### config.mk
export PLATFORM = asap7
export DESIGN_NAME = imm_ext_pipe_flat
export DESIGN_NICKNAME = d
export VERILOG_FILES = /design/src/rtl/imm_ext_pkg.sv /design/src/rtl/imm_ext_pipe_if.sv /design/src/rtl/ext_fifo.sv /design/src/rtl/imm_ext_pipe.sv /design/src/flat_wrapper.sv
export SDC_FILE = /design/constraint.sdc
export NUM_CORES = 1
export LEC_CHECK = 0
export ABC_AREA = 1
export BUFFER_PORTS_ARGS = -buffer_cell BUFx2_ASAP7_75t_R
export CORE_MARGIN = 1
export CORE_UTILIZATION = 60
export CORNER = TC
export CTS_BUF_LIST = BUFx4_ASAP7_75t_R
export DETAILED_ROUTE_END_ITERATION = 16
export GPL_ROUTABILITY_DRIVEN = 0
export PLACE_DENSITY = 0.85
export SYNTH_ARGS = -nofsm -noshare
export SYNTH_HDL_FRONTEND = slang
export SYNTH_SLANG_ARGS = --single-unit
### constraint.sdc
# times in ps, capacitances in fF
create_clock -name Clk -period 385 [get_ports Clk]
set_clock_uncertainty 15 [all_clocks]
set_input_delay 57.75 -clock Clk [delete_from_list [all_inputs] [get_ports Clk]]
set_output_delay 57.75 -clock Clk [all_outputs]
set_load 5 [all_outputs]
### src/rtl/imm_ext_pkg.sv
// Shared types and constants for the immediate-extension pipeline.
// sel_t encodes the instruction field to extract; codes 5..7 are illegal.
// The *W constants give the width of each immediate field in bits.
package imm_ext_pkg;

  typedef enum logic [2:0] {
    Imm5    = 3'd0,
    Off6    = 3'd1,
    PcOff9  = 3'd2,
    PcOff11 = 3'd3,
    Trap8   = 3'd4
  } sel_t;

  localparam int unsigned Imm5W    = 5;
  localparam int unsigned Off6W    = 6;
  localparam int unsigned PcOff9W  = 9;
  localparam int unsigned PcOff11W = 11;
  localparam int unsigned Trap8W   = 8;

endpackage

### src/rtl/imm_ext_pipe_if.sv
// Request/response bundle for imm_ext_pipe.
//   in_valid/in_ready   : request handshake
//   IR, sel, zext, shl  : instruction word, field select, extension mode, shift-by-one
//   out_valid/out_ready : response handshake
//   ext_out, ext_err    : extended result and illegal-select flag at the buffer head
//   occupancy           : number of buffered results
// master = requester/consumer side, slave = the pipeline.
interface imm_ext_pipe_if #(
  parameter int unsigned DATA_W = 16,
  parameter int unsigned DEPTH  = 2
);
  localparam int unsigned OccW = $clog2(DEPTH) + 1;

  logic              in_valid;
  logic              in_ready;
  logic [DATA_W-1:0] IR;
  logic [2:0]        sel;
  logic              zext;
  logic              shl;
  logic              out_valid;
  logic              out_ready;
  logic [DATA_W-1:0] ext_out;
  logic              ext_err;
  logic [OccW-1:0]   occupancy;

  modport master (
    output in_valid, IR, sel, zext, shl, out_ready,
    input  in_ready, out_valid, ext_out, ext_err, occupancy
  );

  modport slave (
    input  in_valid, IR, sel, zext, shl, out_ready,
    output in_ready, out_valid, ext_out, ext_err, occupancy
  );
endinterface

### src/rtl/ext_fifo.sv
// Strict FIFO of Depth entries, Width bits each (Depth a power of two).
//   clk_i, rst_ni : clock, synchronous active-low reset
//   push_i/data_i : write an entry (caller guarantees !full_o)
//   pop_i         : drop the head entry (caller guarantees !empty_o)
//   data_o        : head entry, forced to zero while empty
//   full_o, empty_o, count_o : status from the registered count
module ext_fifo #(
  parameter int unsigned Width = 17,
  parameter int unsigned Depth = 2
) (
  input  logic                       clk_i,
  input  logic                       rst_ni,
  input  logic                       push_i,
  input  logic [Width-1:0]           data_i,
  input  logic                       pop_i,
  output logic [Width-1:0]           data_o,
  output logic                       full_o,
  output logic                       empty_o,
  output logic [$clog2(Depth):0]     count_o
);

  localparam int unsigned AddrW = $clog2(Depth);
  localparam int unsigned CntW  = AddrW + 1;

  logic [Width-1:0] mem_q [Depth];
  logic [AddrW-1:0] wptr_q, rptr_q;
  logic [CntW-1:0]  cnt_q, cnt_d;

  always_comb begin
    cnt_d = cnt_q;
    unique case ({push_i, pop_i})
      2'b10:   cnt_d = cnt_q + CntW'(1);
      2'b01:   cnt_d = cnt_q - CntW'(1);
      default: cnt_d = cnt_q;
    endcase
  end

  // Depth is a power of two, so pointers wrap by natural overflow.
  always_ff @(posedge clk_i) begin
    if (!rst_ni) begin
      wptr_q <= '0;
      rptr_q <= '0;
      cnt_q  <= '0;
    end else begin
      if (push_i) begin
        mem_q[wptr_q] <= data_i;
        wptr_q        <= wptr_q + AddrW'(1);
      end
      if (pop_i) begin
        rptr_q <= rptr_q + AddrW'(1);
      end
      cnt_q <= cnt_d;
    end
  end

  assign full_o  = (cnt_q == CntW'(Depth));
  assign empty_o = (cnt_q == '0);
  assign count_o = cnt_q;
  // Masking hides stale storage so the head reads zero after reset.
  assign data_o  = empty_o ? '0 : mem_q[rptr_q];

endmodule

### src/rtl/imm_ext_pipe.sv
// Immediate-field extractor/extender with a buffered valid/ready output.
//   Clk, Reset_n : clock, synchronous active-low reset
//   bus          : imm_ext_pipe_if slave (request, response, occupancy)
// Each accepted request picks an IR field by sel, sign- or zero-extends it to
// DATA_W (TRAP8 always zero-extends), optionally shifts left by one, and
// queues {err, result}. Illegal sel queues zero with err set.
module imm_ext_pipe
  import imm_ext_pkg::*;
#(
  parameter int unsigned DATA_W = 16,
  parameter int unsigned DEPTH  = 2
) (
  input  logic           Clk,
  input  logic           Reset_n,
  imm_ext_pipe_if.slave  bus
);

  logic [DATA_W-1:0] mask, field, ext, res;
  logic              legal, msb, do_sign, err;
  int unsigned       fw;
  logic              push, pop, full, empty;
  logic [DATA_W:0]   head;

  always_comb begin
    legal = 1'b1;
    fw    = Imm5W;
    case (bus.sel)
      Imm5:    fw = Imm5W;
      Off6:    fw = Off6W;
      PcOff9:  fw = PcOff9W;
      PcOff11: fw = PcOff11W;
      Trap8:   fw = Trap8W;
      default: legal = 1'b0;
    endcase

    mask    = (DATA_W'(1) << fw) - DATA_W'(1);
    field   = bus.IR & mask;
    msb     = |(bus.IR & (DATA_W'(1) << (fw - 1)));
    do_sign = !bus.zext && (bus.sel != Trap8);
    ext     = (do_sign && msb) ? (field | ~mask) : field;
    res     = bus.shl ? {ext[DATA_W-2:0], 1'b0} : ext;
    err     = 1'b0;
    if (!legal) begin
      res = '0;
      err = 1'b1;
    end
  end

  // in_ready comes from the registered count only, so a pop at a full edge
  // frees the slot for the following cycle.
  assign push = bus.in_valid && !full;
  assign pop  = bus.out_ready && !empty;

  ext_fifo #(
    .Width (DATA_W + 1),
    .Depth (DEPTH)
  ) u_fifo (
    .clk_i   (Clk),
    .rst_ni  (Reset_n),
    .push_i  (push),
    .data_i  ({err, res}),
    .pop_i   (pop),
    .data_o  (head),
    .full_o  (full),
    .empty_o (empty),
    .count_o (bus.occupancy)
  );

  assign bus.in_ready  = !full;
  assign bus.out_valid = !empty;
  assign bus.ext_out   = head[DATA_W-1:0];
  assign bus.ext_err   = head[DATA_W];

endmodule

### src/flat_wrapper.sv
// flat-port wrapper written by rule: the top's interface ports become plain ports
module imm_ext_pipe_flat import imm_ext_pkg::*;
#(
  parameter int unsigned DATA_W = 16,
  parameter int unsigned DEPTH  = 2
)
  (Clk, Reset_n, bus_in_valid, bus_IR, bus_sel, bus_zext, bus_shl, bus_out_ready, bus_in_ready, bus_out_valid, bus_ext_out, bus_ext_err, bus_occupancy);
  imm_ext_pipe_if #(.DATA_W(DATA_W), .DEPTH(DEPTH)) bus_i ();
  input  logic Clk;
  input  logic Reset_n;
  input wire logic [$bits(bus_i.in_valid)-1:0] bus_in_valid;
  input wire logic [$bits(bus_i.IR)-1:0] bus_IR;
  input wire logic [$bits(bus_i.sel)-1:0] bus_sel;
  input wire logic [$bits(bus_i.zext)-1:0] bus_zext;
  input wire logic [$bits(bus_i.shl)-1:0] bus_shl;
  input wire logic [$bits(bus_i.out_ready)-1:0] bus_out_ready;
  output wire logic [$bits(bus_i.in_ready)-1:0] bus_in_ready;
  output wire logic [$bits(bus_i.out_valid)-1:0] bus_out_valid;
  output wire logic [$bits(bus_i.ext_out)-1:0] bus_ext_out;
  output wire logic [$bits(bus_i.ext_err)-1:0] bus_ext_err;
  output wire logic [$bits(bus_i.occupancy)-1:0] bus_occupancy;
  assign bus_i.in_valid = bus_in_valid;
  assign bus_i.IR = bus_IR;
  assign bus_i.sel = bus_sel;
  assign bus_i.zext = bus_zext;
  assign bus_i.shl = bus_shl;
  assign bus_i.out_ready = bus_out_ready;
  assign bus_in_ready = bus_i.in_ready;
  assign bus_out_valid = bus_i.out_valid;
  assign bus_ext_out = bus_i.ext_out;
  assign bus_ext_err = bus_i.ext_err;
  assign bus_occupancy = bus_i.occupancy;
  imm_ext_pipe #(.DATA_W(DATA_W), .DEPTH(DEPTH)) u_core (.Clk(Clk), .Reset_n(Reset_n), .bus(bus_i));
endmodule
== Word level (Yosys, flattened, before mapping) ==
Memory sizes are Yosys's and may differ from the RTL's. A register that Yosys moved wholly into a read port is not among the register bits.
Cells that the tools add are included.
Word-level totals
  memory bits (read-only): 0
  RAM bits: 34
  flip-flop bits (word level): 4
  latch bits: 0
  output and inout bits: 21
  memories: 1
  bits of input ports: 25
Memories
  u_core.u_fifo.mem_q: words 2, width 17, rd ports 1, clocked after memory_dff 1, wr ports 1, RTL line ext_fifo.sv:25  | logic [Width-1:0] mem_q [Depth];
Operators by class
  equality and inequality tests: 8
  shift-type cells: 2
  bitwise logic cells: 4
  multipliers: 0
  mux-type cells: 13
  add/sub/neg operators: 6
  divide/modulo/power cells: 0
  reductions and logical operators: 12
  $lt $le $gt $ge: 0
Operator list (count)
  two-way mux 16 bit: 3
  bitwise AND 16 bit: 2
  left shift 1 x 32 -> 16 bit (first input constant): 1
  two-way mux 17 bit: 1
  NOT 16 bit: 1
  OR 16 bit: 1
  case mux 4 bit (4 select lines): 1
  OR reduction 16 bit: 1
  left shift 1 x 4 -> 16 bit (first input constant): 1
  subtractor 16 x 2 -> 16 bit (second input constant): 1
  two-way mux 1 bit: 7
  equality test 3 x 2 -> 1 bit (second input constant): 2
  OR reduction 5 bit: 1
  subtractor 4 x 1 -> 5 bit (second input constant): 1
  equality test 2 bit (second input constant): 2
  logical AND 1 bit: 4
  case mux 2 bit (2 select lines): 1
  equality test 3 x 1 -> 1 bit (second input constant): 1
  equality test 3 bit (second input constant): 1
  zero test 1 bit: 3
  zero test 3 bit: 1
  != test 3 bit (second input constant): 1
  adder 1 bit (second input constant): 2
  adder 2 x 1 -> 2 bit (second input constant): 1
  other kinds (4): 4

== Longest topological paths before layout ==
Gate-level depths: netlist (run 1).
  depth in word-level cells: 10
  gate-level depth with buffers: 11

== Cells and area by module ==
Synthesis (run 1) repeated with hierarchy kept, for this count alone.
Unflattened totals
  cells, all modules: 282
  area, all modules: 33.447 µm²
Modules (own cells, without submodules)
  ext_fifo: area each 26.886 µm², cells an instance 213, times used 1
  imm_ext_pipe: area each 6.561 µm², cells an instance 69, times used 1

== Worst setup path after synthesis (run 1) ==
Ideal clock, no wire load.
  path kind: register to output
  from: register u_core.u_fifo.cnt_q[0], in the netlist u_core.u_fifo.count_o[0]
  to: output bus_ext_out[13]
  arrival time: 240.4 ps
  cell stages (with the launch flop): 6
  slack: 71.8 ps
  data required time: 312.2 ps
  buffers on the path: 2
  cell sequence: DFFHQNx1 -> AND2x2 -> INVx1 -> BUFx2 -> OA211x2 -> BUFx2
On the way
  cells in the longest elaborated chain, start to end: 2
RTL lines
  start, declared: RTL line ext_fifo.sv:27  | logic [CntW-1:0] cnt_q, cnt_d;
  start signal, assigned: RTL line ext_fifo.sv:52  | cnt_q <= cnt_d;
  zero test 2 bit: RTL line ext_fifo.sv:57  | assign empty_o = (cnt_q == '0);
  two-way mux 17 bit: RTL line ext_fifo.sv:60  | assign data_o = empty_o ? '0 : mem_q[rptr_q];
  end, declared: RTL line flat_wrapper.sv:19  | output wire logic [$bits(bus_i.ext_out)-1:0] bus_ext_out;
No other way between the ends.

== Worst setup path after layout (run 1) ==
  from: register u_core.u_fifo.cnt_q[0], in the netlist u_core.u_fifo.count_o[0]
  to: output bus_ext_out[14]
The elaborated chain is that of the path after synthesis.

==> results.txt, run 1 <==
Outcome: complete, no violations
Crit Path Class: reg -> out
DRT Pass-1 Iters: 2
Reg2reg setup slack: 98 ps
Via count: 1976
Die ar.: 78.5 sq um
Synth area leaders: DFFHQNx1 (34%), AOI21x1 (12%), NAND2x1 (8.4%)
Via/cell ratio: 6.12
Mapped Cells: 236
CORE AREA: 45.9 sq um
Reg-to-reg startpoint: u_core.u_fifo.count_o[0]
Sum Neg Setup Slack: 0 ps
CTS Buffer Depth: 2
Clk root buf: BUFx4
Pwr Total: 0.000338 W
Area leader, netlist: DFFHQNx1
Row cnt: 25
Post-DRT Antenna Nets: 0
Number of global-route vias before repair: 1925
Total gr overflow: 0
Final Critical Period: 367 ps
Die height: 8.86 microns
Hold WC Path Type: in -> reg
# clock sinks: 33
Worst Path Max Fanout: 15
Mapped Avg Cell Area: 0.120 sq um
Reg clk slew, reported paths: 22 ps
Synth cell types: 23
Hold path endpoint: u_core.u_fifo.mem_q[0][0]
# DRC: 0
Worst EP arrival: 294 ps
Startpoint types: flip-flop
Reg area: 9.62 sq um
Post-synth top area share: 34.1%
Gr usage total: 7.77%
Reg-to-Reg End: u_core.u_fifo.mem_q[0][15]
R2R cell count: 6
Register area share after synthesis: 34.1%
Syn. warnings: 1
CTS tree: done
Die X: 8.86 microns
Final HPWL DP: 348 microns
Routed length per placed instance: 1.38 microns
Hold depth: 4
Skew-Pair Late Insertion Delay: 54 ps
P&R area growth vs syn: 14.8%
Post-synthesis register bit count: 33
Slew Limit Fails: 0
Worst endpoint required time: 312 ps
Largest net degree at the start of global routing: 29
Synthesized cell area: 28.3 sq um
H-Tree Depth: 2
Maximum vdd drop: 2.01 mV
Worst setup EP type: primary output
Postcts setup bufs: 0
Endpoints failing setup: 0
Fin. Hold Viols: 0
Final WL: 446 microns
# IOs: 46
RSZ-0062 raised after global routing: false
Initial core utilization: 61.5%
Nets: 297
Clock buffer count from CTS: 5
Slew @ Worst Pin: 91.7 ps
F_max: 2.73 GHz
First-pass GRT wire length: 781 microns
Hold-fix buffers, CTS: 0
CTS resizes: 0
Syn_nets: 261
ANT cells: 0
Multi-input logic area: 15.7 sq um
Slew headroom: 71.4%
1st-iter DRT viols: 10
Input/output buffers: 40
Ratio of cells with drive above 1 in the final layout: 37.7%
Pwr/cell area: 10400 nW/um^2
Tcrit/Tclk final: 95.3%
Worst Min Path Start: bus_IR[0]
Leak: 26.1 nW
Fillers: 252
Post-layout util: 70.6%
Max-cap check violation count: 0
cells in the final DEF (no fill, tap or decap):
master and count:
AND2x2 14, AND3x1 4, AO21x1 9, AOI21x1 29
BUFx2 40, BUFx3 3, BUFx4 6, DFFHQNx1 33
INVx1 33, INVx2 7, NAND2x1 27, NAND2x2 3
NAND3x1 2, NOR2x1 21, NOR2x2 1, OA211x2 15
OA21x2 8, OA22x2 4, OAI21x1 6, OAI22x1 4
OR2x2 1, OR3x1 2, XOR2x2 1
area by class of cell:
| class | instances | share of cell area (%) |
|---|---|---|
| Clock buffer | 6 | 1.89 |
| Clock inverter | 2 | 0.360 |
| Inverter | 38 | 5.35 |
| Multi-Input combinational cell | 151 | 48.4 |
| Sequential cell | 33 | 29.7 |
| Tap cell | 50 | 4.50 |
| Timing Repair Buffer | 43 | 9.80 |
registers in the layout, summed over array words and instances (netlist names), named ones only:
name	count
u_core.u_fifo.mem_q	28
u_core.u_fifo.count_o	2
u_core.u_fifo.wptr_q	1
u_core.u_fifo.rptr_q	1
per-layer routing:
metal / global-route usage, % / wire [microns] / part of all wire (%) / up-vias
M1: - / - / - / 833
M2: 16.4 / 179 / 40 / 1027
M3: 15.0 / 206 / 46 / 88
M4: 2.91 / 36 / 8.1 / 28
M5: 3.65 / 24 / 5.4 / 0
M6: 0 / 0 / 0 / 0
M7: 0 / 0 / 0 / -
critical path, stage by stage, from the launching register on:
cell,delay [ps]
DFFHQNx1,79
AND2x2,31
INVx1,35
OA211x2,61
BUFx2,31
power breakdown:
part	internal (W)	switching (W)
clock	0.0000293	0.0000338
sequential	0.000140	0.0000122
combinational	0.0000528	0.0000699
cells in the mapped netlist (all sizes together):
| library cell | n |
|---|---|
| AND2 | 14 |
| AND3 | 4 |
| AO21 | 9 |
| AOI21 | 29 |
| BUF | 14 |
| DFFHQN | 33 |
| INV | 38 |
| NAND2 | 30 |
| NAND3 | 2 |
| NOR2 | 22 |
| OA21 | 8 |
| OA211 | 15 |
| OA22 | 4 |
| OAI21 | 6 |
| OAI22 | 4 |
| OR2 | 1 |
| OR3 | 2 |
| XOR2 | 1 |
cells by family after synthesis:
kind of cell	after synthesis	synth area share [%]
buffers and inverters	52	10.4
and+or+nand+nor	75	24.6
xor gates and xnor gates	1	0.568
DFF	33	34.1
AOI/OAI and AO/OA	75	30.4
stage by stage:
step           cell area (sq um)  cells  setup slack [ps]  hold slack (ps)
2_1_floorplan               28.3    236              71.8             36.5
3_3_place_gp                31.7    315              66.9             38.3
3_5_place_dp                31.7    315              65.9             38.2
4_1_cts                     32.4    323              17.3             21.7
5_1_grt                     32.4    323              5.66             20.7
6_report                    32.4    323              18.1             20.9
worst max-delay path by stage:
stage,slack (ps),start,end
detailed placement,66,bus_sel[1],u_core.u_fifo.mem_q[0][9]
global route,6,u_core.u_fifo.count_o[0],bus_ext_out[15]
global placement,67,bus_sel[1],u_core.u_fifo.mem_q[0][9]
finish,18,u_core.u_fifo.count_o[0],bus_ext_out[14]
floorplan,72,u_core.u_fifo.count_o[0],bus_ext_out[13]
CTS,17,u_core.u_fifo.count_o[0],bus_ext_out[14]
No activity file was read; power rests on OpenSTA's default activity.
==> inputs of run 2 (changes only) <==
MAX_ROUTING_LAYER = M5   (was default)
==> run 2 against run 1 <==
  * Sequential power barely moved
  * Worst hold slack improved by 2.1 ps
  * Sequential share of layout area barely moved
  * Combinational power barely moved
  * Non-clock buffer count did not move
  * Highest routed layer unchanged
  * Clock-buffer cell count did not move
  * First-iteration DRC count rose to 2.5 times the previous value
  * Via count fell by 1.5%
  * Die area did not move
  * Register-to-register slack barely moved
  * Critical path depth did not move
==> results.txt, run 2 (synthesis results as in run 1) <==
Fillers: 268
RSZ-0062 raised after global routing: false
Pwr Total: 0.000339 W
Post-DRT Antenna Nets: 0
M4 wire length: 32 microns
Hold WC Path Type: in -> reg
Final Critical Period: 365 ps
Largest reg by FF count: u_core.u_fifo.mem_q
Postcts setup bufs: 0
First-pass GRT wire length: 787 microns
Slew headroom: 72.3%
Clock buffer count from CTS: 5
Largest net degree at the start of global routing: 29
PnR worst setup slack: 20.1 ps
Initial core utilization: 61.5%
CTS resizes: 0
Maximum vdd drop: 2.05 mV
1st-iter DRT viols: 25
Via count: 1946
Sum Neg Setup Slack: 0 ps
Slew Limit Fails: 0
F_max: 2.74 GHz
Slew @ Worst Pin: 88.5 ps
Endpoints failing setup: 0
Leak: 26.1 nW
Die ar.: 78.5 sq um
Die X: 8.86 microns
Row cnt: 25
Startpoint types: flip-flop
Post-Place Setup Slack: 64.2 ps
Crit Path Class: reg -> out
Number of global-route vias before repair: 1898
Most common cell after layout, fill and taps aside: BUFx2
Worst setup EP type: primary output
Max-cap check violation count: 0
Uppermost routed layer: M5
H-Tree Depth: 2
Routed M2 length: 177 microns
Pwr/cell area: 10400 nW/um^2
P&R area growth vs syn: 14.8%
CTS Buffer Depth: 2
Routed length per placed instance: 1.37 microns
Tcrit/Tclk final: 94.8%
DRT Pass-1 Iters: 3
Outcome: complete, no violations
# IOs: 46
M3 WL: 209 microns
Reg clk slew, reported paths: 21 ps
Clk root buf: BUFx4
Worst Path Max Fanout: 15
Skew-Pair Late Insertion Delay: 54 ps
Via/cell ratio: 6.02
Fin. Hold Viols: 0
ANT cells: 0
Die height: 8.86 microns
Ratio of cells with drive above 1 in the final layout: 37.7%
CORE AREA: 45.9 sq um
Total gr overflow: 0
Commonest cells after routing, fill and taps aside: BUFx2 (40), INVx1 (33), DFFHQNx1 (33)
Gr usage total: 10.2%
# clock sinks: 33
Worst EP arrival: 292 ps
Worst endpoint required time: 312 ps
# DRC: 0
Input/output buffers: 40
Final HPWL DP: 352 microns
Hold-fix buffers, CTS: 0
Final WL: 444 microns
Nets: 297
CTS tree: done
Largest register FFs: 28
[run 2: cell count changes in the layout (fill, tap and decap cells not counted)]
cell and delta:
INVx2 -1, INVx3 +1
[run 2: path summary, 6_finish.rpt]
check,start,to,slack (ps),cells past startpoint
worst max-delay path,u_core.u_fifo.count_o[0],bus_ext_out[13],20,4
worst min-delay path,bus_IR[0],u_core.u_fifo.mem_q[0][0],23,4
worst max register to register,u_core.u_fifo.count_o[0],u_core.u_fifo.mem_q[0][15],97,6
worst min register to register,u_core.u_fifo.mem_q[0][0],u_core.u_fifo.mem_q[0][0],39,1
[run 2: stage by stage]
step	hold WS, ps	util (%)	area [sq um]	std cells
CTS	21.9	70.6	32.4	323
floorplan	36.5	-	28.3	236
global placement	38.2	69.0	31.7	315
global route	21.5	70.6	32.4	323
finish	23.0	70.6	32.4	323
detailed placement	38.7	69.0	31.7	315
[run 2: metal layers]
layer  vias up  track usage [%]
M1         833                -
M2        1001             16.8
M3          83             15.1
M4          29             2.48
M5           0             4.21
M6           0                -
M7           -                -
[run 2: power breakdown]
group          switching, W  internal (W)   total, W  leakage, nW
sequential        0.0000122      0.000140   0.000152         7.51
clock             0.0000344     0.0000297  0.0000640        0.844
combinational     0.0000695     0.0000528   0.000122         17.8
[run 2: critical path: stages, from the launching register on]
cell and delay (ps):
DFFHQNx1 80, AND2x2 32, INVx1 34, OA211x2 60
BUFx2 30
[run 2: cell type report]
cell class / count / area (sq um) / share of cell area [%]
inverters: 38 / 1.74 / 5.35
well taps: 50 / 1.46 / 4.49
repair buffers: 43 / 3.18 / 9.80
multi-input cells: 151 / 15.7 / 48.4
flip-flops and latches: 33 / 9.62 / 29.7
clock buffers: 6 / 0.612 / 1.89
clock inverters: 2 / 0.131 / 0.404
==> inputs of run 3 (changes only) <==
CORE_ASPECT_RATIO = 0.9   (was default)
CORE_UTILIZATION = 57   (was 60)
PLACE_DENSITY = 0.81   (was 0.85)
clock period = 390 ps   (was 385 ps; I/O delays follow)
==> run 3 against run 2 <==
  * Routed wire length rose by 5.2%
  * First-iteration DRC count increased by 12%
  * Core utilization shrank 2.4 points
  * Via count up 2.2%
  * Sequential power barely moved
  * Clock-buffer cell count unchanged
  * Clock power down 6.2%
  * Power fell by 1.8%
  * Global-route usage shrank 0.52 points
  * Final cell count down 0.62%
  * Register-to-register slack got worse by 16 ps
  * Sequential cell count unchanged
  * Largest cell class unchanged
==> results.txt, run 3 (synthesis results as in run 1) <==
Endpoints failing setup: 0
Clock buffer count from CTS: 5
Sum Neg Setup Slack: 0 ps
M3 WL: 227 microns
Leak: 26.4 nW
Nets: 298
Pwr Total: 0.000332 W
Die X: 9.42 microns
CP endpoint: bus_ext_out[13]
M4 Usage GRT: 2.42%
Die ar.: 81.8 sq um
Routed M2 length: 187 microns
Startpoint types: flip-flop
Gr usage total: 9.71%
Routed length per placed instance: 1.45 microns
Die height: 8.68 microns
Initial core utilization: 59.4%
Grt peak-use layer: M2
Reg-to-Reg End: u_core.u_fifo.mem_q[1][4]
ANT cells: 0
Sw Ratio: 34.0%
Largest reg by FF count: u_core.u_fifo.mem_q
Worst setup EP type: primary output
Net Sw Power: 0.000113 W
# IOs: 46
# DRC: 0
CTS Buffer Depth: 2
CTS tree: done
Ratio of cells with drive above 1 in the final layout: 37.7%
CTS resizes: 0
Gate power share: 36.4%
Clock power frac: 18.0%
Postcts setup bufs: 0
Final Critical Period: 365 ps
Worst Min Path Start: bus_IR[0]
Largest register FFs: 28
Input/output buffers: 40
P&R area growth vs syn: 14.9%
Reg-to-reg startpoint: u_core.u_fifo.count_o[0]
1st-iter DRT viols: 28
Final WL: 467 microns
F_max: 2.74 GHz
Worst EP arrival: 291 ps
Largest net degree at the start of global routing: 19
Slew @ Worst Pin: 118 ps
R2R cell count: 5
Row cnt: 24
Tcrit/Tclk final: 93.5%
Hold WC Path Type: in -> reg
Most common cell after layout, fill and taps aside: BUFx2
CORE AREA: 47.6 sq um
Final HPWL DP: 365 microns
M4 wire length: 31 microns
H-Tree Depth: 2
Max-cap check violation count: 0
Internal power: 0.000219 W
Via count: 1989
# clock sinks: 33
Total gr overflow: 0
Slew headroom: 63.1%
CP startpoint: u_core.u_fifo.count_o[0]
Crit Path Class: reg -> out
Reg2reg setup slack: 81 ps
Worst Path Max Fanout: 15
Clk root buf: BUFx4
M2 usage: 16.2%
DRT Pass-1 Iters: 3
Skew-Pair Late Insertion Delay: 53 ps
Outcome: complete, no violations
Number of global-route vias before repair: 1943
Fin. Hold Viols: 0
RSZ-0062 raised after global routing: false
Maximum vdd drop: 2.35 mV
Post-DRT Antenna Nets: 0
Commonest cells after routing, fill and taps aside: BUFx2 (40), INVx1 (33), DFFHQNx1 (33)
Sequential fraction of design power: 45.6%
Worst endpoint required time: 317 ps
M3 GRT Util: 15.1%
Hold-fix buffers, CTS: 0
Slew Limit Fails: 0
Via/cell ratio: 6.20
Pwr/cell area: 10200 nW/um^2
Reg clk slew, reported paths: 20 ps
First-pass GRT wire length: 809 microns
-- run 3: area by class of cell --
cell class	count	area, sq um
Clock buffer	6	0.612
Clock inverter	1	0.0583
Fill cell	276	15.1
Inverter	38	1.74
Multi-Input combinational cell	151	15.7
Sequential cell	33	9.62
Tap cell	48	1.40
Timing Repair Buffer	44	3.32
-- run 3: how the worst min path moves through the flow --
stage | to | slack, ps | cells past startpoint
after floorplan | u_core.u_fifo.mem_q[1][11] | 36 | 1
after global placement | u_core.u_fifo.mem_q[1][11] | 38 | 1
after detailed placement | u_core.u_fifo.mem_q[1][11] | 38 | 1
after CTS | u_core.u_fifo.mem_q[1][0] | 23 | 3
after global routing | u_core.u_fifo.mem_q[1][0] | 23 | 3
final | u_core.u_fifo.mem_q[1][0] | 24 | 3
-- run 3: metal layers --
layer	part of all wire, %	vias up
M2	40	1027
M3	49	93
M5	4.5	0
M6	0	0
M7	0	-
M4	6.6	35
M1	-	834
-- run 3: critical path, stage by stage (launching register included) --
cell	delay, ps
DFFHQNx1	78
AND2x2	31
INVx1	35
OA211x2	61
BUFx2	30
-- run 3: power groups by stage --
| stage | Combinational [W] | Sequential, W | Clock (W) |
|---|---|---|---|
| 3_3_place_gp | 0.000120 | 0.000155 | 0 |
| 3_5_place_dp | 0.000121 | 0.000155 | 0 |
| 5_1_grt | 0.000127 | 0.000153 | 0.0000628 |
| 4_1_cts | 0.000122 | 0.000152 | 0.0000608 |
| 6_report | 0.000121 | 0.000152 | 0.0000600 |
| 2_1_floorplan | 0.000104 | 0.000153 | 0 |
-- run 3: per-stage QoR --
| step | worst slack (ps) | instance area [sq um] | utilization (%) | hold WS [ps] | std cells |
|---|---|---|---|---|---|
| finish | 25.2 | 32.5 | 68.2 | 24.0 | 321 |
| global route | 12.5 | 32.5 | 68.2 | 22.7 | 321 |
| CTS | 24.2 | 32.5 | 68.2 | 23.2 | 321 |
| detailed placement | 65.8 | 31.8 | 66.8 | 38.1 | 314 |
| global placement | 67.4 | 31.8 | 66.8 | 38.1 | 314 |
| floorplan | 76.1 | 28.3 | - | 36.5 | 236 |
